<file path="config.mk">
export PLATFORM = asap7
export DESIGN_NAME = qft_seq_engine
export DESIGN_NICKNAME = d
export VERILOG_FILES = /design/src/rtl/qft_seq_engine_pkg.sv /design/src/rtl/qft_seq_engine_cplx_mul_rs.sv /design/src/rtl/qft_seq_engine.sv
export SDC_FILE = /design/constraint.sdc
export NUM_CORES = 2
export LEC_CHECK = 0
export ABC_AREA = 1
export BUFFER_PORTS_ARGS = -buffer_cell BUFx2_ASAP7_75t_R
export CAP_MARGIN = 15
export CORE_MARGIN = 2
export CORE_UTILIZATION = 70
export CORNER = BC
export CTS_CLUSTER_DIAMETER = 8
export DETAILED_ROUTE_END_ITERATION = 12
export PLACE_DENSITY = 0.95
export SETUP_SLACK_MARGIN = 2.0
export SLEW_MARGIN = 20
export SYNTH_ARGS = -nofsm -noshare
export SYNTH_HDL_FRONTEND = slang
export SYNTH_SLANG_ARGS = --single-unit
</file>
<file path="constraint.sdc">
# times in ps, capacitances in fF
create_clock -name clk -period 2340 [get_ports clk]
set_input_delay 0 -clock clk [delete_from_list [all_inputs] [get_ports clk]]
set_output_delay 0 -clock clk [all_outputs]
set_load 5 [all_outputs]
</file>
<file path="src/rtl/qft_seq_engine_pkg.sv">
// Shared constants and types for the sequential QFT engine.
// Coefficients are stored at 12 fractional bits and rescaled to the build's FRAC.
package qft_seq_engine_pkg;

  localparam int DW_DEF     = 16;
  localparam int FRAC_DEF   = 12;
  localparam int CONST_FRAC = 12;

  // round(2^12/sqrt2) and cos/sin of pi/2^m for m = 1..3
  localparam int K_C     = 2896;
  localparam int TW1_COS = 0;
  localparam int TW1_SIN = 4096;
  localparam int TW2_COS = 2896;
  localparam int TW2_SIN = 2896;
  localparam int TW3_COS = 3784;
  localparam int TW3_SIN = 1567;

  typedef enum logic [2:0] {
    ST_IDLE,
    ST_LOAD,
    ST_HPASS,
    ST_CPASS,
    ST_UNLOAD
  } state_t;

  function automatic int scale_c(input int c, input int frac);
    if (frac >= CONST_FRAC) begin
      return c <<< (frac - CONST_FRAC);
    end
    return (c + (1 <<< (CONST_FRAC - frac - 1))) >>> (CONST_FRAC - frac);
  endfunction

endpackage

</file>
<file path="src/rtl/qft_seq_engine_cplx_mul_rs.sv">
// Combinational complex multiply: full-width product, round-half-up shift by FRAC, saturate to DW.
// Zero latency; no flow control.
module cplx_mul_rs
  import qft_seq_engine_pkg::*;
#(
  parameter int AW   = 17,
  parameter int CW   = 14,
  parameter int DW   = DW_DEF,
  parameter int FRAC = FRAC_DEF
) (
  input  logic signed [AW-1:0] a_re,
  input  logic signed [AW-1:0] a_im,
  input  logic signed [CW-1:0] w_re,
  input  logic signed [CW-1:0] w_im,
  output logic signed [DW-1:0] p_re,
  output logic signed [DW-1:0] p_im,
  output logic                 sat
);

  localparam int PW = AW + CW + 1;
  localparam logic signed [PW-1:0] HALF = PW'(1) <<< (FRAC - 1);
  localparam logic signed [PW-1:0] MAXV = PW'((1 <<< (DW - 1)) - 1);
  localparam logic signed [PW-1:0] MINV = PW'(-(1 <<< (DW - 1)));

  logic signed [PW-1:0] ar, ai, wr, wi;
  logic signed [PW-1:0] full_re, full_im, sh_re, sh_im;
  logic                 sat_re, sat_im;

  always_comb begin
    ar = PW'(a_re);
    ai = PW'(a_im);
    wr = PW'(w_re);
    wi = PW'(w_im);
    full_re = ar * wr - ai * wi;
    full_im = ar * wi + ai * wr;
    sh_re = (full_re + HALF) >>> FRAC;
    sh_im = (full_im + HALF) >>> FRAC;
    sat_re = (sh_re > MAXV) || (sh_re < MINV);
    sat_im = (sh_im > MAXV) || (sh_im < MINV);
    p_re = (sh_re > MAXV) ? DW'(MAXV) : (sh_re < MINV) ? DW'(MINV) : DW'(sh_re);
    p_im = (sh_im > MAXV) ? DW'(MAXV) : (sh_im < MINV) ? DW'(MINV) : DW'(sh_im);
    sat = sat_re | sat_im;
  end

endmodule

</file>
<file path="src/rtl/qft_seq_engine.sv">
// Sequential in-place QFT over an N=2^NQ register file: load N beats, Hadamard/phase passes, unload bit-reversed.
// Compute takes NQ*N/2 + NQ(NQ-1)/2*N cycles; in_ready only while loading, output holds under out_ready=0.
module qft_seq_engine
  import qft_seq_engine_pkg::*;
#(
  parameter int NQ   = 3,
  parameter int DW   = DW_DEF,
  parameter int FRAC = FRAC_DEF
) (
  input  logic                 clk,
  input  logic                 rst_n,
  input  logic                 in_valid,
  output logic                 in_ready,
  input  logic signed [DW-1:0] in_re,
  input  logic signed [DW-1:0] in_im,
  output logic                 out_valid,
  input  logic                 out_ready,
  output logic signed [DW-1:0] out_re,
  output logic signed [DW-1:0] out_im,
  output logic                 out_last,
  output logic                 busy,
  output logic                 sat
);

  localparam int N  = 1 << NQ;
  localparam int AW = DW + 1;
  localparam int CW = FRAC + 2;
  localparam logic [NQ-1:0] LAST_PAIR = NQ'((1 << (NQ - 1)) - 1);
  localparam logic [NQ-1:0] LAST_IDX  = NQ'(N - 1);
  localparam logic signed [CW-1:0] K_W    = CW'(scale_c(K_C, FRAC));
  localparam logic signed [CW-1:0] T1_COS = CW'(scale_c(TW1_COS, FRAC));
  localparam logic signed [CW-1:0] T1_SIN = CW'(scale_c(TW1_SIN, FRAC));
  localparam logic signed [CW-1:0] T2_COS = CW'(scale_c(TW2_COS, FRAC));
  localparam logic signed [CW-1:0] T2_SIN = CW'(scale_c(TW2_SIN, FRAC));
  localparam logic signed [CW-1:0] T3_COS = CW'(scale_c(TW3_COS, FRAC));
  localparam logic signed [CW-1:0] T3_SIN = CW'(scale_c(TW3_SIN, FRAC));

  function automatic logic [NQ-1:0] bitrev(input logic [NQ-1:0] v);
    logic [NQ-1:0] r;
    for (int k = 0; k < NQ; k++) r[k] = v[NQ-1-k];
    return r;
  endfunction

  state_t               state_q, state_d;
  logic [1:0]           t_q, t_d, c_q, c_d;
  logic [NQ-1:0]        cnt_q, cnt_d;
  logic                 sat_q, sat_d;
  logic                 in_ready_q, in_ready_d, busy_q, busy_d;
  logic                 out_valid_q, out_valid_d, out_last_q, out_last_d;
  logic signed [DW-1:0] out_re_q, out_re_d, out_im_q, out_im_d;
  logic signed [DW-1:0] mem_re_q [N];
  logic signed [DW-1:0] mem_im_q [N];
  logic signed [DW-1:0] mem_re_d [N];
  logic signed [DW-1:0] mem_im_d [N];

  logic [NQ-1:0]        lo_mask, idx_i, idx_j;
  logic signed [AW-1:0] sum_re, sum_im, dif_re, dif_im;
  logic signed [AW-1:0] ma_in_re, ma_in_im;
  logic signed [CW-1:0] wa_re, wa_im, tw_re, tw_im;
  logic                 phase_hit;
  logic signed [DW-1:0] ma_re, ma_im, mb_re, mb_im;
  logic                 ma_sat, mb_sat;

  // Operand selection: HPASS scales (a+b) and (a-b) by K, CPASS rotates mem[cnt] by the twiddle.
  always_comb begin
    lo_mask = (NQ'(1) << t_q) - NQ'(1);
    idx_i   = ((cnt_q & ~lo_mask) << 1) | (cnt_q & lo_mask);
    idx_j   = idx_i | (NQ'(1) << t_q);
    // DW+1 holds any DW-bit sum exactly, so the pre-scale clamp never engages
    sum_re  = AW'(mem_re_q[idx_i]) + AW'(mem_re_q[idx_j]);
    sum_im  = AW'(mem_im_q[idx_i]) + AW'(mem_im_q[idx_j]);
    dif_re  = AW'(mem_re_q[idx_i]) - AW'(mem_re_q[idx_j]);
    dif_im  = AW'(mem_im_q[idx_i]) - AW'(mem_im_q[idx_j]);
    phase_hit = cnt_q[t_q] && cnt_q[c_q];
    case (t_q - c_q)
      2'd1:    begin tw_re = T1_COS; tw_im = T1_SIN; end
      2'd2:    begin tw_re = T2_COS; tw_im = T2_SIN; end
      default: begin tw_re = T3_COS; tw_im = T3_SIN; end
    endcase
    if (state_q == ST_CPASS) begin
      ma_in_re = AW'(mem_re_q[cnt_q]);
      ma_in_im = AW'(mem_im_q[cnt_q]);
      wa_re    = tw_re;
      wa_im    = tw_im;
    end else begin
      ma_in_re = sum_re;
      ma_in_im = sum_im;
      wa_re    = K_W;
      wa_im    = '0;
    end
  end

  cplx_mul_rs #(.AW(AW), .CW(CW), .DW(DW), .FRAC(FRAC)) u_mul_a (
    .a_re(ma_in_re), .a_im(ma_in_im), .w_re(wa_re), .w_im(wa_im),
    .p_re(ma_re), .p_im(ma_im), .sat(ma_sat)
  );

  cplx_mul_rs #(.AW(AW), .CW(CW), .DW(DW), .FRAC(FRAC)) u_mul_b (
    .a_re(dif_re), .a_im(dif_im), .w_re(K_W), .w_im('0),
    .p_re(mb_re), .p_im(mb_im), .sat(mb_sat)
  );

  always_comb begin
    state_d  = state_q;
    t_d      = t_q;
    c_d      = c_q;
    cnt_d    = cnt_q;
    sat_d    = sat_q;
    mem_re_d = mem_re_q;
    mem_im_d = mem_im_q;

    case (state_q)
      ST_IDLE: begin
        if (in_valid) begin
          mem_re_d[0] = in_re;
          mem_im_d[0] = in_im;
          cnt_d       = NQ'(1);
          sat_d       = 1'b0;
          state_d     = ST_LOAD;
        end
      end
      ST_LOAD: begin
        if (in_valid) begin
          mem_re_d[cnt_q] = in_re;
          mem_im_d[cnt_q] = in_im;
          if (cnt_q == LAST_IDX) begin
            cnt_d   = '0;
            t_d     = 2'(NQ - 1);
            state_d = ST_HPASS;
          end else begin
            cnt_d = cnt_q + NQ'(1);
          end
        end
      end
      ST_HPASS: begin
        mem_re_d[idx_i] = ma_re;
        mem_im_d[idx_i] = ma_im;
        mem_re_d[idx_j] = mb_re;
        mem_im_d[idx_j] = mb_im;
        sat_d = sat_q | ma_sat | mb_sat;
        if (cnt_q == LAST_PAIR) begin
          cnt_d = '0;
          if (t_q == 2'd0) begin
            state_d = ST_UNLOAD;
          end else begin
            c_d     = t_q - 2'd1;
            state_d = ST_CPASS;
          end
        end else begin
          cnt_d = cnt_q + NQ'(1);
        end
      end
      ST_CPASS: begin
        if (phase_hit) begin
          mem_re_d[cnt_q] = ma_re;
          mem_im_d[cnt_q] = ma_im;
          sat_d = sat_q | ma_sat;
        end
        if (cnt_q == LAST_IDX) begin
          cnt_d = '0;
          if (c_q == 2'd0) begin
            t_d     = t_q - 2'd1;
            state_d = ST_HPASS;
          end else begin
            c_d = c_q - 2'd1;
          end
        end else begin
          cnt_d = cnt_q + NQ'(1);
        end
      end
      ST_UNLOAD: begin
        if (out_ready) begin
          if (cnt_q == LAST_IDX) begin
            cnt_d   = '0;
            state_d = ST_IDLE;
          end else begin
            cnt_d = cnt_q + NQ'(1);
          end
        end
      end
      default: state_d = ST_IDLE;
    endcase

    // Output registers look at next-cycle memory so UNLOAD presents beat 0 on entry.
    in_ready_d = (state_d == ST_IDLE) || (state_d == ST_LOAD);
    busy_d     = (state_d != ST_IDLE);
    if (state_d == ST_UNLOAD) begin
      out_valid_d = 1'b1;
      out_re_d    = mem_re_d[bitrev(cnt_d)];
      out_im_d    = mem_im_d[bitrev(cnt_d)];
      out_last_d  = (cnt_d == LAST_IDX);
    end else begin
      out_valid_d = 1'b0;
      out_re_d    = '0;
      out_im_d    = '0;
      out_last_d  = 1'b0;
    end
  end

  always_ff @(posedge clk) begin
    if (!rst_n) begin
      state_q     <= ST_IDLE;
      t_q         <= '0;
      c_q         <= '0;
      cnt_q       <= '0;
      sat_q       <= 1'b0;
      in_ready_q  <= 1'b1;
      busy_q      <= 1'b0;
      out_valid_q <= 1'b0;
      out_re_q    <= '0;
      out_im_q    <= '0;
      out_last_q  <= 1'b0;
    end else begin
      state_q     <= state_d;
      t_q         <= t_d;
      c_q         <= c_d;
      cnt_q       <= cnt_d;
      sat_q       <= sat_d;
      in_ready_q  <= in_ready_d;
      busy_q      <= busy_d;
      out_valid_q <= out_valid_d;
      out_re_q    <= out_re_d;
      out_im_q    <= out_im_d;
      out_last_q  <= out_last_d;
    end
  end

  always_ff @(posedge clk) begin
    mem_re_q <= mem_re_d;
    mem_im_q <= mem_im_d;
  end

  assign in_ready  = in_ready_q;
  assign busy      = busy_q;
  assign sat       = sat_q;
  assign out_valid = out_valid_q;
  assign out_re    = out_re_q;
  assign out_im    = out_im_q;
  assign out_last  = out_last_q;

endmodule

</file>
* Word level (Yosys, flattened, before mapping)
Index checks and enable logic that the tools add are counted.
** Word-level totals
- Output and inout port bits :: 37
- Memories :: 0
- Memory bits (writable) :: 0
- Latch bits :: 0
- Input port bits :: 36
- Register bits :: 303
- Logic and storage cells :: 216
- Bits in read-only memories :: 0
** Operators by class
- Equality and inequality tests :: 20
- Magnitude comparators :: 17
- Div/mod/pow operators :: 0
- Bitwise gates (word level) :: 13
- Add/sub/neg operators :: 15
- Reduce and logical (&&, ||, !) cells :: 21
- Mux-type cells :: 96
- Shift operators :: 1
- Multipliers :: 6
** Operator list (number)
- 128-bit bitwise mux :: 8
- 112-bit case mux with 3 select lines :: 2
- 128-bit two-way mux :: 4
- 16-bit two-way mux :: 29
- 16-bit binary-select mux with 3-bit select :: 8
- 16-bit demux with 3-bit select :: 3
- 16-bit case mux with 4 select lines :: 2
- 20-bit by 16-bit greater-than comparator with 1-bit output, second input constant :: 4
- 20-bit by 16-bit less-than comparator with 1-bit output, second input constant :: 4
- 32-bit by 13-bit adder with 32-bit output, second input constant :: 2
- 30-bit by 13-bit adder with 31-bit output, second input constant :: 2
- 17-bit by 14-bit multiplier with 31-bit output :: 2
- 17-bit by 13-bit multiplier with 30-bit output :: 2
- 17-bit by 9-bit multiplier with 26-bit output, second input constant :: 2
- 3-bit two-way mux :: 14
- 16-bit by 16-bit adder with 17-bit output :: 2
- 17-bit two-way mux :: 2
- 16-bit by 16-bit subtractor with 17-bit output :: 2
- 32-bit adder :: 1
- 32-bit subtractor :: 1
- 3-bit case mux with 5 select lines :: 2
- 13-bit case mux with 2 select lines :: 1
- 12-bit case mux with 2 select lines :: 1
- 4-bit greater-or-equal comparator, second input constant :: 4
- 36 further kinds :: 85

* Logic depth before layout (Yosys ltp)
- Depth after elaboration :: 24
- Mapped depth :: 72
- Depth with buffers taken out :: 68

* By module
A second synthesis with hierarchy kept.
** Unflattened totals
- Cell total of the unflattened synthesis :: 15406
- Area total of the unflattened synthesis :: 1602.473 µm²
** Modules (own cells, without submodules)
- qft_seq_engine :: instances 1, cells an instance 5367, area an instance 572.571 µm², sequential area each 88.063 µm²
- cplx_mul_rs at u_mul_b :: instances 1, cells an instance 5026, area an instance 516.249 µm², sequential area each 0.000 µm²
- cplx_mul_rs at u_mul_a :: instances 1, cells an instance 5013, area an instance 513.653 µm², sequential area each 0.000 µm²

* Worst setup path before layout
No wires, ideal clock.
- Path type :: register -> register
- From :: register t_q[1]
- To :: register out_re_q[9] (netlist: out_re[9])
- Clock period less this slack :: 1325.5 ps
- Arrival :: 1311.7 ps
- Setup time :: 13.9 ps
- Stages on the path, launching flop included :: 66
- Slack :: 1014.5 ps
- Buffers on the path :: 7
- Required time :: 2326.1 ps
- Cell sequence :: DFFHQNx1 INVx1 NOR2x1 AOI21x1 OAI21x1 BUFx3 BUFx2 AND3x1 BUFx2 BUFx2 AO22x1 OR5x1 INVx1 AND2x2 NOR2x1 OA21x2 INVx1 AO21x1 [... 30 more ...] NAND2x1 INVx1 AND3x1 AOI211x1 OAI21x1 XOR2x2 AOI21x1 BUFx4f INVx1 BUFx6f NAND2x1 BUFx3 NOR2x1 OAI21x1 OAI21x1 OAI21x1 AOI21x1 AOI21x1
** On the way
- Longest elaborated chain between the ends :: 24
- Elaborated cells on any way between the ends :: 75
- Those cells by class :: add/sub: 8; mul: 3; order compare: 8; eq/ne: 3; shift: 1; mux: 40; bitwise: 7; reduce/logical: 5
** Ends and longest elaborated chain
- start, declared :: line qft_seq_engine.sv:45 : logic [1:0] t_q, t_d, c_q, c_d;
- start signal, assigned :: line qft_seq_engine.sv:215 : t_q <= t_d;
- 1-bit by 2-bit << shifter with 3-bit output :: line qft_seq_engine.sv:66, qft_seq_engine.sv:68
- 3-bit by 2-bit subtractor with 3-bit output :: line qft_seq_engine.sv:66 : lo_mask = (NQ'(1) << t_q) - NQ'(1);
- 2-bit NOT :: line qft_seq_engine.sv:67 : idx_i = ((cnt_q & ~lo_mask) << 1) | (cnt_q & lo_mask);
- 2-bit AND :: line qft_seq_engine.sv:67
- 3-bit bitwise OR :: line qft_seq_engine.sv:67
- 3-bit bitwise OR :: line qft_seq_engine.sv:68 : idx_j = idx_i | (NQ'(1) << t_q);
- 3-bit NOT with 4-bit output (implied by the code)
- 16-bit binary-select mux with 3-bit select (on tied branches) :: line qft_seq_engine.sv:70, qft_seq_engine.sv:72, qft_seq_engine.sv:71
- [... 6 more ...]
- 32-bit by 13-bit adder with 32-bit output :: line qft_seq_engine_cplx_mul_rs.sv:36 : sh_re = (full_re + HALF) >>> FRAC;
- 20-bit by 16-bit less-than comparator with 1-bit output :: line qft_seq_engine_cplx_mul_rs.sv:40 : p_re = (sh_re > MAXV) ? DW'(MAXV) : (sh_re < MINV) ? DW'(MINV) : DW'(sh_re);
- 16-bit two-way mux (2 in a row) :: line qft_seq_engine_cplx_mul_rs.sv:40
- 128-bit bitwise mux (on tied branches) :: line qft_seq_engine.sv:155, qft_seq_engine.sv:136
- 128-bit two-way mux or 128-bit bitwise mux (tied branches) :: line qft_seq_engine.sv:154, qft_seq_engine.sv:138
- 16-bit case mux with 4 select lines or 112-bit case mux with 3 select lines (tied branches) :: line qft_seq_engine.sv:112 : case (state_q)
- 16-bit binary-select mux with 3-bit select :: line qft_seq_engine.sv:189 : out_re_d = mem_re_d[bitrev(cnt_d)];
- 16-bit two-way mux (implied by the code) (2 in a row) :: line qft_seq_engine.sv:189
- end signal, assigned :: line qft_seq_engine.sv:222 : out_re_q <= out_re_d;
- end, declared :: line qft_seq_engine.sv:50 : logic signed [DW-1:0] out_re_q, out_re_d, out_im_q, out_im_d;
Several ways; a longest one is shown, not always the timed one. The select of a mux whose other input is x is not followed.
A chain may end at the register's enable or synchronous reset.

==> results.toml <==
[route]
vias = 92600
drc = 0
drt-m2-wl_microns = 6902
ant_nets = 0
dr.pass1.iters = 7
wl_m4_microns = 7795
drt_iter0_markers = 3239
wl_per_cell_microns = 3.478
wl_m3_microns = 14970
wl_microns = 33930
viasPerCell = 9.489

[timing]
worst-slew-pin-transition_ps = 290.8
slew_viol_final = 0
max_freq_mhz = 543.3
hold_violations = 0
post-route-min-period_ps = 1841
finalSetupTns_ps = 0
slew_headroom_pct = 9.134
finalSetupViolCount = 0
fin_crit_sh_pct = 78.66
fin_skew_ps = 11.42
rsz0062_at_grt = "no"

[synth]
synth_comb_area_leader = "compound AO/OA/AOI/OAI gates"
synth-simple-area-share_pct = 23.91
syn-num-nets = 10050
yosysSeqAreaShare_pct = 8.700
ys.flop_type = "DFFHQNx1"
yosys.area.top_type_share_pct = 9.554
syn_area_sq_um = 1012
yosysWarningCount = 1
synth_xor_area_share_pct = 11.36
synthTopCellsByArea = "XOR2x2 9.6%, FAx1 9.3%, DFFHQNx1 8.7%"
synthCells = 9551
syn_avg_cell_area_sq_um = 0.1060
yosysTopAreaCell = "XOR2x2"
synth_fa_ha_area_share_pct = 9.600
synth-seq-cells = 302
ys_types = 44
synth-compound-area-share_pct = 35.73
ys_async_sr_fraction_pct = 0

[cts]
numCtsBuffers = 29
clockBufferDepth = 3
clk_pin_slew_worst_paths_ps = 15
cts_hold_buf = 204
cts.sinks = 302
ctsResizeCount = 0
cts_setup_buffers = 0
cts-root-buf = "BUFx8"
clk_latency_ps = 87
cts.htree.levels = 1
tritoncts = "done"

[setup_path]
crit_type = "reg2reg"
end_kind = "flop"
cp_max_fo = 36
required_ps = 2405
crit_arrival_ps = 1906
crit_path_start_kind = "flop"
crit_top_cell = "INVx1"
cpPeakStageDelay_ps = 86
crit_path_top_delay_cell = "NAND2x1"

[floorplanning]
row_count = 140
start_util_pct = 70.54
die_y_microns = 42.03
coreArea_sq_um = 1435
die_area_sq_um = 1766
io-pin-count = 73
die_width_microns = 42.03

[finish]
layout_commonest_cell = "INVx1"
n_fill_cell = 5804
drive_above_1_share_pct = 26.88
multi_input_area_sq_um = 816.3
syn2layout_area_growth_pct = 1.436
final_cell_mix = "1456 x INVx1, 986 x AO21x1, 878 x NAND2x1"
diodes = 0
seqCellArea_sq_um = 88.08
nets = 9880

[placed_design]
hpwl_microns = 23310
io_buffers = 72
globalplace.congestion = 0.6960

[global_route]
grt_pass1_wl_microns = 48290
grt_pass1_vias = 84170
track_usage_pct = 21.97
grt_max_degree = 99
grt-ovfl-total = 0

[hold_path]
hp-class = "in2reg"

[status]
outcome = "completed"

[job]
maxCapViolCount = 0
## through the flow
stage,setup slack [ps],utilization (%),hold WS [ps],cell area [sq um],instances
2_1_floorplan,1014,-,0.2333,1012,9551
3_3_place_gp,608.0,69.26,23.04,993.9,9487
3_5_place_dp,584.4,69.34,23.19,995.0,9492
4_1_cts,564.2,71.45,0.08980,1025,9750
5_1_grt,482.4,71.55,2.875,1027,9758
6_report,499.3,71.55,0.4323,1027,9758
## per-layer routing
layer | vias to the layer above | track usage, % | part of all wire (%)
M1 | 29830 | - | -
M7 | - | 0.6444 | 0.36
M6 | 63 | 0.9604 | 1.9
M4 | 3549 | 13.44 | 23
M2 | 46110 | 39.46 | 20
M5 | 680 | 12.12 | 10
M3 | 12370 | 42.67 | 44
## final cells by class
| cell class | instances | share of cell area [%] |
|---|---|---|
| Multi-Input combinational cell | 7193 | 79.50 |
| Sequential cell | 302 | 8.578 |
| Inverter | 1479 | 6.346 |
| Timing Repair Buffer | 379 | 3.081 |
| Tap cell | 351 | 0.9969 |
| Clock buffer | 33 | 0.9429 |
| Clock inverter | 21 | 0.5510 |
## cells by family (layout without fill, tap and decap cells)
group	count (synthesis)	after routing
DFF	302	302
AOI/OAI and AO/OA	3318	3318
xor gates and xnor gates	717	717
and+or+nand+nor	2673	2673
adders and majority gates	485	485
buffers and inverters	2056	1912
## flip-flops by register name, summed over array words and instances (netlist names)
name and cells:
busy 1, out_re 16, t_q 2, mem_re_q 128
in_ready 1, cnt_q 3, state_q 3, out_last 1
c_q 2, out_im 16, mem_im_q 128, sat 1
## critical path, delay by kind of cell, from the launching register on
kind	cells	cell delay, ps
adders and majority gates	5	183
and+or+nand+nor	15	539
AOI/OAI and AO/OA	25	516
buffers and inverters	9	213
DFF	1	81
xor gates and xnor gates	7	222
## synth_stat cells, types with 27 or more instances
cell type	instances
AO221x1	170
AO21x1	988
AO32x1	65
NAND3x1	72
OA21x2	581
FAx1	460
NAND2x1	879
NOR2x1	777
INVx1	1463
AND2x2	645
AO22x1	28
AOI221x1	27
BUFx3	38
AND3x1	195
OA211x2	37
AOI21x1	643
BUFx2	524
XOR2x2	603
DFFHQNx1	302
XNOR2x2	114
OAI21x1	658
AOI22x1	78
## path summary, 6_finish.rpt
kind | from | to | slack (ps) | depth (start not counted)
worst min register to register | mem_im_q[105] | mem_im_q[105] | 40 | 1
worst max-delay path | t_q[0] | out_re[7] | 499 | 61
worst min-delay path | in_re[9] | mem_re_q[9] | 0.4 | 7
worst max register to register | t_q[0] | out_re[7] | 499 | 61
Power is left out: the tool's default activity adds up to more than one toggle a clock period on the data nets, which glitch-free logic cannot reach.
